File: src/rtl/mandelbrot_pixel_sequencer.sv
// Mandelbrot pixel sequencer.
// Walks the screen raster one pixel at a time, hands each coordinate to a
// free-running iteration engine, waits for the engine's done pulse, captures
// the colour that follows it and issues one framebuffer write per pixel in
// strict raster order. One frame is produced per i_start.
module mandelbrot_pixel_sequencer #(
  parameter int H_RES  = 800,
  parameter int V_RES  = 600,
  parameter int ADDR_W = 19
) (
  input  logic                i_clk,
  input  logic                i_rst_n,
  input  logic                i_start,
  output logic signed [15:0]  o_x,
  output logic signed [15:0]  o_y,
  input  logic                i_done,
  input  logic [7:0]          i_red,
  input  logic [7:0]          i_green,
  input  logic [7:0]          i_blue,
  output logic                o_wr_valid,
  input  logic                i_wr_ready,
  output logic [ADDR_W-1:0]   o_wr_addr,
  output logic [23:0]         o_wr_data,
  output logic                o_busy,
  output logic                o_frame_done
);

  localparam int X_W = (H_RES > 1) ? $clog2(H_RES) : 1;
  localparam int Y_W = (V_RES > 1) ? $clog2(V_RES) : 1;
  localparam logic [X_W-1:0] X_LAST = X_W'(H_RES - 1);
  localparam logic [Y_W-1:0] Y_LAST = Y_W'(V_RES - 1);

  typedef enum logic [1:0] {
    ST_IDLE,
    ST_FLUSH,
    ST_RUN,
    ST_DRAIN
  } state_t;

  state_t              r_state;
  state_t              w_nextState;

  logic [X_W-1:0]      r_x;
  logic [Y_W-1:0]      r_y;
  logic [ADDR_W-1:0]   r_pendAddr;
  logic                r_capture;
  logic                r_wrValid;
  logic [ADDR_W-1:0]   r_wrAddr;
  logic [23:0]         r_wrData;
  logic                r_frameDone;

  logic                w_handshake;
  logic                w_bufFree;
  logic                w_accept;
  logic                w_lastPixel;
  logic                w_drainDone;
  logic [ADDR_W-1:0]   w_pixelAddr;

  // The write slot can take a new result when it is empty or is being
  // emptied on this very edge. A done arriving during the capture cycle is
  // treated like a busy slot so the pending address is never overwritten.
  assign w_handshake = r_wrValid & i_wr_ready;
  assign w_bufFree   = ~r_wrValid | i_wr_ready;
  assign w_accept    = (r_state == ST_RUN) & i_done & w_bufFree & ~r_capture;
  assign w_lastPixel = (r_x == X_LAST) & (r_y == Y_LAST);
  assign w_drainDone = (r_state == ST_DRAIN) & w_handshake & ~r_capture;
  assign w_pixelAddr = ADDR_W'(r_y) * ADDR_W'(H_RES) + ADDR_W'(r_x);

  // State register for the frame controller.
  always_ff @(posedge i_clk or negedge i_rst_n) begin
    if (!i_rst_n) begin
      r_state <= ST_IDLE;
    end else begin
      r_state <= w_nextState;
    end
  end

  // Next-state logic: FLUSH swallows the engine's stale result, RUN accepts
  // pixels, DRAIN waits for the last write to be taken.
  always_comb begin
    w_nextState = r_state;
    case (r_state)
      ST_IDLE: begin
        if (i_start) begin
          w_nextState = ST_FLUSH;
        end
      end
      ST_FLUSH: begin
        if (i_done) begin
          w_nextState = ST_RUN;
        end
      end
      ST_RUN: begin
        if (w_accept && w_lastPixel) begin
          w_nextState = ST_DRAIN;
        end
      end
      ST_DRAIN: begin
        if (w_drainDone) begin
          w_nextState = ST_IDLE;
        end
      end
      default: begin
        w_nextState = ST_IDLE;
      end
    endcase
  end

  // Raster coordinate: only moves when a result is accepted, so a dropped
  // result makes the engine recompute the same pixel.
  always_ff @(posedge i_clk or negedge i_rst_n) begin
    if (!i_rst_n) begin
      r_x <= '0;
      r_y <= '0;
    end else if (r_state == ST_IDLE) begin
      r_x <= '0;
      r_y <= '0;
    end else if (w_accept) begin
      if (r_x == X_LAST) begin
        r_x <= '0;
        if (r_y == Y_LAST) begin
          r_y <= '0;
        end else begin
          r_y <= r_y + Y_W'(1);
        end
      end else begin
        r_x <= r_x + X_W'(1);
      end
    end
  end

  // Remember which pixel was accepted; its colour arrives one cycle later.
  always_ff @(posedge i_clk or negedge i_rst_n) begin
    if (!i_rst_n) begin
      r_capture  <= 1'b0;
      r_pendAddr <= '0;
    end else begin
      r_capture <= w_accept;
      if (w_accept) begin
        r_pendAddr <= w_pixelAddr;
      end
    end
  end

  // Single-entry write slot: loaded on the capture cycle, held until taken.
  always_ff @(posedge i_clk or negedge i_rst_n) begin
    if (!i_rst_n) begin
      r_wrValid <= 1'b0;
      r_wrAddr  <= '0;
      r_wrData  <= '0;
    end else if (r_capture) begin
      r_wrValid <= 1'b1;
      r_wrAddr  <= r_pendAddr;
      r_wrData  <= {i_red, i_green, i_blue};
    end else if (w_handshake) begin
      r_wrValid <= 1'b0;
    end
  end

  // One-cycle end-of-frame pulse on the edge that takes the final write.
  always_ff @(posedge i_clk or negedge i_rst_n) begin
    if (!i_rst_n) begin
      r_frameDone <= 1'b0;
    end else begin
      r_frameDone <= w_drainDone;
    end
  end

  assign o_x          = 16'(r_x);
  assign o_y          = 16'(r_y);
  assign o_wr_valid   = r_wrValid;
  assign o_wr_addr    = r_wrAddr;
  assign o_wr_data    = r_wrData;
  assign o_busy       = (r_state != ST_IDLE);
  assign o_frame_done = r_frameDone;

endmodule

File: config.mk
export PLATFORM = ihp-sg13g2
export DESIGN_NAME = mandelbrot_pixel_sequencer
export DESIGN_NICKNAME = d
export VERILOG_FILES = /design/src/rtl/mandelbrot_pixel_sequencer.sv
export SDC_FILE = /design/constraint.sdc
export NUM_CORES = 1
export LEC_CHECK = 0
export BUFFER_PORTS_ARGS = -buffer_cell sg13g2_buf_2
export CAP_MARGIN = 20
export CORE_MARGIN = 18
export CORE_UTILIZATION = 50
export CTS_CLUSTER_DIAMETER = 80
export DETAILED_ROUTE_END_ITERATION = 10
export PLACE_DENSITY = 0.86
export REMOVE_ABC_BUFFERS = 1
export SLEW_MARGIN = 20
export SYNTH_ARGS = -nofsm -noshare
export SYNTH_HDL_FRONTEND = slang
export SYNTH_SLANG_ARGS = --single-unit
File: constraint.sdc
create_clock -name i_clk -period 2.3 [get_ports i_clk]
set_input_delay 0 -clock i_clk [delete_from_list [all_inputs] [get_ports i_clk]]
set_output_delay 0 -clock i_clk [all_outputs]
set_load 0.1 [all_outputs]
==> results of run 1 <==
-- final cells by class --
| type | instances | area (sq um) | share of cell area |
|---|---|---|---|
| flip-flops and latches | 87 | 4264 | 0.4110 |
| multi-input cells | 333 | 3808 | 0.3671 |
| repair buffers | 174 | 1684 | 0.1623 |
| clock buffers | 17 | 391.9 | 0.03778 |
| inverters | 14 | 90.72 | 0.008744 |
| tie cells | 12 | 87.09 | 0.008395 |
| clock inverters | 9 | 48.99 | 0.004722 |
-- worst max path at each step --
stage,slack [ps],from,to,cells past startpoint
2_1_floorplan,-310,r_capture$_DFF_PN0_,r_y[8]$_DFFE_PN0P_,12
3_3_place_gp,240,r_y[1]$_DFFE_PN0P_,r_pendAddr[18]$_DFFE_PN0P_,12
3_5_place_dp,120,r_y[1]$_DFFE_PN0P_,r_pendAddr[18]$_DFFE_PN0P_,12
4_1_cts,80,r_y[2]$_DFFE_PN0P_,r_pendAddr[18]$_DFFE_PN0P_,12
5_1_grt,-3,r_y[4]$_DFFE_PN0P_,r_pendAddr[18]$_DFFE_PN0P_,13
6_report,160,r_y[4]$_DFFE_PN0P_,r_pendAddr[18]$_DFFE_PN0P_,13
-- layout by cell type (no fill, tap or decap), drive strengths merged --
master / instances
or2: 6
a221oi: 8
or4: 1
nor3: 3
nor4: 2
nor2b: 14
buf: 164
xnor2: 41
o21ai: 37
a21o: 4
and3: 3
nand3: 9
a21oi: 22
or3: 3
nand3b: 1
xor2: 15
and2: 8
mux2: 52
nor2: 40
nand4: 6
tielo: 12
nand2: 42
dfrbpq: 87
nand2b: 9
dlygate4sd3: 27
a22oi: 7
inv: 23
-- sequential cells by signal, indices dropped and copies added, names as in the netlist --
name,count
o_wr_data,24
o_frame_done,1
r_x,10
r_capture,1
r_state,2
r_pendAddr,19
o_wr_addr,19
r_y,10
o_wr_valid,1
-- layer usage --
layer	wire length, um	vias to the layer above	track usage
Metal5	16	-	0
Metal4	529	4	0.002430
Metal3	6937	101	0.1175
Metal1	-	1994	-
Metal2	9103	1787	0.2150
-- where the power goes --
| part | switching, uW | internal, uW |
|---|---|---|
| sequential | 168 | 2620 |
| clock | 382 | 535 |
| combinational | 1460 | 530 |
-- metrics by stage --
| stage | setup TNS [ps] | cells | setup WS [ps] | hold WS [ps] |
|---|---|---|---|---|
| global route | -2.972 | 646 | -2.972 | 65.03 |
| CTS | 0 | 641 | 82.52 | 59.24 |
| floorplan | -2467 | 446 | -314.1 | 97.01 |
| finish | 0 | 646 | 155.1 | 78.06 |
| global placement | 0 | 588 | 238.7 | 189.7 |
| detailed placement | 0 | 588 | 118.3 | 191.1 |
-- cells by family (layout without fill, tap and decap cells) --
kind of cell | count (synthesis) | in the layout | synth area share
buffers and inverters | 66 | 214 | 0.06940
multiplexers | 52 | 52 | 0.1087
flip-flops | 87 | 87 | 0.4910
AO/OA/AOI/OAI | 78 | 78 | 0.09090
AND/OR/NAND/NOR | 147 | 147 | 0.1455
XOR/XNOR | 56 | 56 | 0.09365
other | 1 | 12 | 0.0008361
-- worst max-delay path, cell delays in order, from the launching register on --
cell and delay, ps:
dfrbpq_1 240, buf_1 140, nand2b_1 130, nand2_1 90
a221oi_1 230, and2_1 180, a221oi_1 80, buf_2 120
a21oi_2 100, mux2_1 190, a221oi_1 220, nand2_1 100
xnor2_1 110, o21ai_1 80
-- repair_timing --
item / CTS / global route
setup buffers: 0 / 5
hold buffers: 27 / 0
resized for setup: 0 / 1
endpoints found under the setup margin: 0 / 5
endpoints found under the hold margin: 28 / 0
==> run_results.csv, run 1 <==
group,metric,value,unit
cells_and_area,antenna_cells,0,
timing,slew_headroom,0.8780,
global_routing,grt_overflow,0,
synthesis,yosys-top-cells-area,"dfrbpq_1 (49%), mux2_1 (11%), xnor2_1 (6.9%), o21ai_1 (3.9%), nand2_1 (3.4%)",
synthesis,synthCells,487,
detailed_routing,via_count,3886,
global_routing,grt_max_degree,17,
placement,portBuffers,94,
timing,hold_viol,0,
synthesis,yosys_warnings,1,
timing,drv_fanout,1,
detailed_routing,routedWlPerCell,25.68,um
worst_setup_path,cp-end-kind,"flop",
cells_and_area,area_growth,19.52,%
cells_and_area,n_fill_cell,819,
floorplan,core_area,0.01690,sq mm
floorplan,taps,0,
cells_and_area,drive_gt1_frac,0.1966,
floorplan,die_area,0.02814,sq mm
floorplan,die_w,167.8,um
synthesis,syn_area,0.008680,sq mm
synthesis,ys.flop_type,"dfrbpq_1",
pwr,ir_drop,5.408,mV
floorplan,ios,107,
detailed_routing,first_pass_iters,4,
worst_setup_path,crit_fanout,6,
global_routing,grt_first_pass_wirelength,26240,um
run_status,failed_checks,"max-fanout violations",
cts,clock-root-buffer,"buf_4",
detailed_routing,drc,0,
synthesis,postSynthAreaPerCell,17.82,sq um
cells_and_area,nets,668,
detailed_routing,viasPerCell,6.015,
worst_setup_path,cp.arrival,2350,ps
floorplan,die_height,167.8,um
placement,gp_congestion,0.5057,
cells_and_area,finalCoreUtilization,0.6138,
floorplan,initial_core_util,0.5135,
global_routing,track_usage,0.08067,
detailed_routing,drt_iter0_drc,230,
timing,fin_worst_skew,5.619,ps
global_routing,grt_pass1_vias,3927,
worst_setup_path,r2r_slack,160,ps
timing,period_minus_slack,2145,ps
timing,fmax,0.4662,GHz
floorplan,num_rows,34,
synthesis,synth_top_area_cell,"dfrbpq_1",
timing,worstMarginPinSlew,306.0,ps
cells_and_area,design_area,0.01037,sq mm
cts,worstSkewPairLatency,330,ps
synthesis,synth_common_cells,"dfrbpq_1 (87), mux2_1 (52), nand2_1 (41), xnor2_1 (41), o21ai_1 (37)",
cts,cts_tree,"done",
synthesis,yosysSeqAreaShare,0.4910,
synthesis,synth_top_area_frac,0.4910,
cts,cts_htree_levels,4,
cts,cts_inserted_buffers,17,
synthesis,yosysMostFrequentCell,"dfrbpq_1",
synthesis,synth-seq-cells,87,
timing,min_period_over_period,0.9326,
placement,hpwl,12320,um
global_routing,antenna_found_initial,0,
cts,clockBufferDepth,2,
detailed_routing,ant_nets,0,
worst_setup_path,reg2reg_to,"r_pendAddr[18]$_DFFE_PN0P_",
run_status,status,"finished, violations left",
cts,path_clk_slew,30,ps
job,drv_cap,0,
pwr,finalPower,5701,uW
pwr,p_per_area,549.5,mW/mm^2
worst_setup_path,critical_path_class,"reg -> reg",
hold_path,hp-class,"in -> async",
cts,cts.sinks,87,
detailed_routing,wirelength,16590,um
placement,place_area,0.009453,sq mm
timing,finalSetupViolations,0,
worst_setup_path,r2r_start,"r_y[4]$_DFFE_PN0P_",
worst_setup_path,crit_required,2500,ps
worst_setup_path,cp-start-kind,"flop",
pwr,p_leak,0.4855,uW
synthesis,netlist-cell-type-count,36,
timing,maxSlewViolCount,0,
worst_setup_path,reg2reg_depth,13,
Note: power is estimated with default switching activity, not from simulation.
==> inputs of run 2 (changes only) <==
GPL_TIMING_DRIVEN = 0   (was default)
==> run 2 against run 1 <==
Compared with the run above:
- the flow still finishes with violations (max-fanout violations)
- clock skew increased by 0.61 ps
- clock power up 2%
- largest power group unchanged
- critical endpoint unchanged
- via count up 4.3%
- final cell count is 2.8% higher
- sequential share of layout area shrank 0.85 points
- hold slack got worse by 13 ps
- first-iteration DRC count is 7.0% higher
==> run_results.csv, run 2 (synthesized netlist as in run 1, its figures left out) <==
group,metric,value,unit
detailed_routing,routedWlPerCell,26.60,um
detailed_routing,first_pass_iters,4,
detailed_routing,ant_nets,0,
timing,maxSlewViolCount,0,
global_routing,grt_pass1_vias,4007,
global_routing,track_usage,0.08303,
job,drv_cap,0,
worst_setup_path,r2r_slack,140,ps
floorplan,core_area,0.01690,sq mm
timing,fin_worst_skew,6.228,ps
run_status,failed_checks,"max-fanout violations",
placement,hpwl,13010,um
worst_setup_path,r2r_start,"r_y[2]$_DFFE_PN0P_",
timing,finalSetupViolations,0,
cts,path_clk_slew,40,ps
cts,clock-root-buffer,"buf_4",
floorplan,ios,107,
detailed_routing,via_count,4052,
floorplan,die_area,0.02814,sq mm
pwr,p_leak,0.4765,uW
global_routing,grt_first_pass_wirelength,26960,um
cts,cts_htree_levels,4,
placement,dp_slack,-404.2,ps
detailed_routing,top_layer,"Metal5",
timing,slew_headroom,0.8839,
cts,cts.sinks,87,
worst_setup_path,cp-start-kind,"flop",
detailed_routing,wl_metal4,657,um
floorplan,die_height,167.8,um
detailed_routing,drc,0,
pwr,ir_drop,5.554,mV
timing,setup_ws,135.4,ps
timing,min_period_over_period,0.9411,
cells_and_area,final_cell_mix,"buf_2 (101), dfrbpq_1 (84), buf_1 (56)",
worst_setup_path,cp.arrival,2370,ps
timing,period_minus_slack,2165,ps
cells_and_area,n_fill_cell,794,
cts,worstSkewPairLatency,330,ps
cts,cts_tree,"done",
pwr,p_per_area,540.2,mW/mm^2
floorplan,num_rows,34,
global_routing,grt_overflow,0,
detailed_routing,viasPerCell,6.102,
detailed_routing,drt-metal2-wl,9703,um
worst_setup_path,cp-end-kind,"flop",
worst_setup_path,reg2reg_to,"r_pendAddr[18]$_DFFE_PN0P_",
timing,drv_fanout,1,
cts,cts_inserted_buffers,17,
cts,clockBufferDepth,2,
timing,fmax,0.4620,GHz
detailed_routing,metal3WireLength,7295,um
floorplan,taps,0,
global_routing,antenna_found_initial,0,
cells_and_area,finalCoreUtilization,0.6273,
run_status,status,"finished, violations left",
cells_and_area,nets,686,
timing,hold_viol,0,
floorplan,die_w,167.8,um
placement,portBuffers,94,
floorplan,initial_core_util,0.5135,
cells_and_area,area_growth,22.16,%
cells_and_area,drive_gt1_frac,0.2184,
worst_setup_path,crit_fanout,8,
worst_setup_path,critical_path_class,"reg -> reg",
hold_path,hp-class,"in -> async",
global_routing,grt_max_degree,17,
worst_setup_path,reg2reg_depth,15,
placement,gp_congestion,0.4985,
cells_and_area,largest_reg_flops,24,
detailed_routing,wirelength,17660,um
cells_and_area,layout_commonest_cell,"buf_2",
worst_setup_path,crit_required,2500,ps
timing,worstMarginPinSlew,291.1,ps
detailed_routing,drt_iter0_drc,246,
cells_and_area,antenna_cells,0,
run 2: cell count changes in the layout (fill, tap and decap cells not counted), sizes merged:
cell | before | now
buf | 164 | 182
run 2: cell type report:
cell class	count	area, sq um	area share
inverter	14	90.72	0.008556
clock buffer	17	391.9	0.03696
multi-input combinational	333	3819	0.3602
timing repair buffer	192	1898	0.1790
clock inverter	9	48.99	0.004620
sequential	87	4267	0.4025
tie	12	87.09	0.008214
run 2: how the worst max path moves through the flow:
stage	cells past startpoint	end	from
6_report	15	r_pendAddr[18]$_DFFE_PN0P_	r_y[2]$_DFFE_PN0P_
3_3_place_gp	12	r_y[8]$_DFFE_PN0P_	r_capture$_DFF_PN0_
3_5_place_dp	16	r_y[8]$_DFFE_PN0P_	r_capture$_DFF_PN0_
2_1_floorplan	12	r_y[8]$_DFFE_PN0P_	r_capture$_DFF_PN0_
5_1_grt	13	r_pendAddr[18]$_DFFE_PN0P_	r_y[0]$_DFFE_PN0P_
4_1_cts	15	r_pendAddr[18]$_DFFE_PN0P_	r_y[4]$_DFFE_PN0P_
run 2: worst max-delay path, stage by stage, from the launching register on:
cell	delay [ps]
dfrbpq_1	170
buf_1	130
buf_8	110
buf_4	110
nand2b_1	80
o21ai_1	50
a221oi_1	200
and2_2	170
a221oi_1	80
buf_2	130
a21oi_2	110
mux2_1	190
a221oi_1	200
nand2_1	100
xnor2_1	110
o21ai_1	90
run 2: repair_timing:
action / 4_1_cts / 5_1_grt
hold buffers: 27 / 0
gates resized for setup: 8 / 21
setup endpoints to repair: 17 / 9
endpoints found under the hold margin: 28 / 0
pin swaps: 6 / 10
setup buffers: 6 / 11
run 2: routing by layer:
| metal | global-route usage | vias up |
|---|---|---|
| Metal1 | - | 2025 |
| Metal2 | 0.2261 | 1887 |
| Metal3 | 0.1178 | 138 |
| Metal4 | 0.001782 | 2 |
| Metal5 | 0 | - |
run 2: where the power goes:
part	switching (uW)	total, uW	internal [uW]
logic	1460	2000	540
clock network	397	933	536
registers	168	2790	2620
run 2: per-stage QoR:
step	area [sq um]	setup TNS (ps)	total power, uW	std cells	hold slack, ps
2_1_floorplan	8248	-2467	4351	446	97.01
3_3_place_gp	9101	-8051	4722	540	190.1
3_5_place_dp	9515	-4200	4775	597	192.9
4_1_cts	10450	0	5737	655	60.49
5_1_grt	10600	-38.28	5903	664	65.94
6_report	10600	0	5728	664	65.54
==> inputs of run 3 (changes only) <==
ABC_AREA = 1   (was default)
==> run 3 against run 2 <==
Compared with the run above:
- sequential power grew 5%
- global-route usage is 0.053 points higher
- first-iteration DRC count rose by 27%
- utilization down 1.1 points
- the flow still finishes with violations (max-fanout violations)
- combinational power is 19% higher
- sequential cell count stayed put
- largest power group unchanged
- setup slack improved by 110 ps
- fmax grew 5.1%
- final cell count up 6.3%
- clock power increased by 0.6%
- critical endpoint is now r_y[5]$_DFFE_PN0P_
- die area rose by 1.0%
- critical path type unchanged
- highest routed layer unchanged
==> run_results.csv, run 3 <==
group,metric,value,unit
run_status,status,"finished, violations left",
run_status,failed_checks,"max-fanout violations",
cts,clock-root-buffer,"buf_4",
global_routing,grt_first_pass_wirelength,27330,um
worst_setup_path,reg2reg_depth,12,
worst_setup_path,cp-start-kind,"flop",
timing,slew_headroom,0.8961,
cts,cts_inserted_buffers,17,
cells_and_area,antenna_cells,0,
timing,fmax,0.4855,GHz
cts,worstSkewPairLatency,340,ps
timing,rsz0062_at_grt,"no",
worst_setup_path,cp-end-kind,"flop",
job,drv_cap,0,
timing,maxSlewViolCount,0,
synthesis,synth_common_cells,"dfrbpq_1 (87), nand2_1 (80), nor2_1 (52)",
worst_setup_path,reg2reg_to,"r_y[5]$_DFFE_PN0P_",
worst_setup_path,crit_required,2500,ps
cells_and_area,area_growth,18.83,%
detailed_routing,via_count,4130,
global_routing,track_usage,0.08355,
synthesis,syn_area,0.008796,sq mm
worst_setup_path,r2r_start,"r_capture$_DFF_PN0_",
floorplan,die_w,168.6,um
floorplan,num_rows,34,
hold_path,hp-class,"in -> async",
floorplan,core_area,0.01696,sq mm
synthesis,postSynthAreaPerCell,16.08,sq um
placement,portBuffers,94,
synthesis,yosysMostFrequentCell,"dfrbpq_1",
detailed_routing,ant_nets,0,
detailed_routing,routedWlPerCell,24.42,um
synthesis,netlist-cell-type-count,33,
floorplan,die_height,168.6,um
timing,hold_viol,0,
cells_and_area,drive_gt1_frac,0.2139,
floorplan,initial_core_util,0.5185,
floorplan,die_area,0.02844,sq mm
worst_setup_path,crit_fanout,8,
worst_setup_path,r2r_slack,240,ps
pwr,p_leak,0.4817,uW
cells_and_area,nets,728,
floorplan,ios,107,
placement,hpwl,13070,um
synthesis,yosysSeqAreaShare,0.4845,
detailed_routing,drt_iter0_drc,313,
timing,min_period_over_period,0.8954,
cells_and_area,largest_reg_flops,24,
timing,period_minus_slack,2060,ps
timing,drv_fanout,1,
detailed_routing,wirelength,17240,um
synthesis,yosys_warnings,1,
pwr,finalPower,6239,uW
cts,path_clk_slew,40,ps
cts,cts_htree_levels,4,
cells_and_area,final_cell_mix,"buf_2 (95), dfrbpq_1 (87), nand2_1 (80)",
cts,cts_tree,"done",
synthesis,synthCells,547,
cells_and_area,final_cells,706,
cells_and_area,layout_commonest_cell,"buf_2",
timing,fin_worst_skew,8.669,ps
detailed_routing,first_pass_iters,5,
global_routing,antenna_found_initial,0,
detailed_routing,viasPerCell,5.850,
global_routing,grt_max_degree,17,
worst_setup_path,critical_path_class,"reg -> reg",
synthesis,synth_top_area_cell,"dfrbpq_1",
global_routing,grt_overflow,0,
placement,gp_congestion,0.4910,
placement,placed_cells,653,
synthesis,synth-seq-cells,87,
cts,cts.sinks,87,
worst_setup_path,cp.arrival,2260,ps
synthesis,ys.flop_type,"dfrbpq_1",
detailed_routing,drc,0,
global_routing,grt_pass1_vias,4111,
cts,clockBufferDepth,2,
floorplan,taps,0,
synthesis,synth_top_area_frac,0.4845,
timing,worstMarginPinSlew,260.5,ps
pwr,p_per_area,596.8,mW/mm^2
synthesis,yosys-top-cells-area,"dfrbpq_1 (48%), mux2_1 (8.5%), nand2_1 (6.6%), nor2_1 (4.3%), xnor2_1 (3.8%)",
pwr,ir_drop,9.306,mV
timing,finalSetupViolations,0,
run 3: metal layers:
metal / up-vias / wire, um / global-route usage
Metal3: 127 / 7299 / 0.1216
Metal4: 3 / 673 / 0.0003210
Metal2: 1877 / 9250 / 0.2247
Metal1: 2123 / - / -
Metal5: - / 13 / 0
run 3: logic make-up after synthesis:
family,synth area share
compound gates,0.06290
xor+xnor,0.05611
buf+inv,0.08622
flops,0.4845
mux,0.08457
other cells,0.0008251
simple gates,0.2248
run 3: layout make-up:
class                   count  area (sq um)
flip-flops and latches     87          4262
clock buffers              17         391.9
multi-input cells         368          3769
fillers                   845          6512
tie cells                  12         87.09
repair buffers            163          1600
clock inverters             9         48.99
inverters                  50         293.9
run 3: worst max path at each step:
| stage | cells after the start | from | slack, ps | endpoint |
|---|---|---|---|---|
| final | 12 | r_capture$_DFF_PN0_ | 240 | r_y[5]$_DFFE_PN0P_ |
| after global routing | 12 | r_capture$_DFF_PN0_ | 40 | r_y[5]$_DFFE_PN0P_ |
| after CTS | 12 | r_capture$_DFF_PN0_ | 210 | r_y[6]$_DFFE_PN0P_ |
| after detailed placement | 12 | r_capture$_DFF_PN0_ | 230 | r_y[5]$_DFFE_PN0P_ |
| after global placement | 9 | r_capture$_DFF_PN0_ | -820 | r_x[7]$_DFFE_PN0P_ |
| after floorplan | 9 | r_capture$_DFF_PN0_ | -10 | r_x[7]$_DFFE_PN0P_ |
run 3: critical path, cell delays in order, from the launching register on:
cell and delay (ps):
dfrbpq_1 190, buf_1 190, nor4_1 190, nand2_1 80, buf_1 170, buf_1 190, nor2_1 170, nand2_1 180
inv_2 110, nor2_1 100, nor2_1 130, nand2_1 100, a221oi_1 130
run 3: repair_timing:
| item | CTS | global route |
|---|---|---|
| setup buffers | 0 | 0 |
| hold buffers | 27 | 0 |
| endpoints found under the hold margin | 28 | 0 |
| setup endpoints to repair | 0 | 5 |
| resized for setup | 0 | 3 |
run 3: power breakdown:
part	total, uW	internal [uW]	switching [uW]
Combinational	2370	608	1770
Sequential	2920	2750	173
Clock	939	536	402
run 3: stage by stage:
step,hold slack (ps),setup TNS (ps),setup slack [ps],utilization,instance area (sq um)
6_report,213.3,0,240.5,0.6162,10450
5_1_grt,197.3,0,43.73,0.6162,10450
4_1_cts,202.0,0,213.3,0.6158,10450
3_5_place_dp,191.2,0,229.2,0.5639,9566
3_3_place_gp,190.3,-16500,-817.7,0.5459,9261
2_1_floorplan,97.01,-13.29,-13.29,-,8408
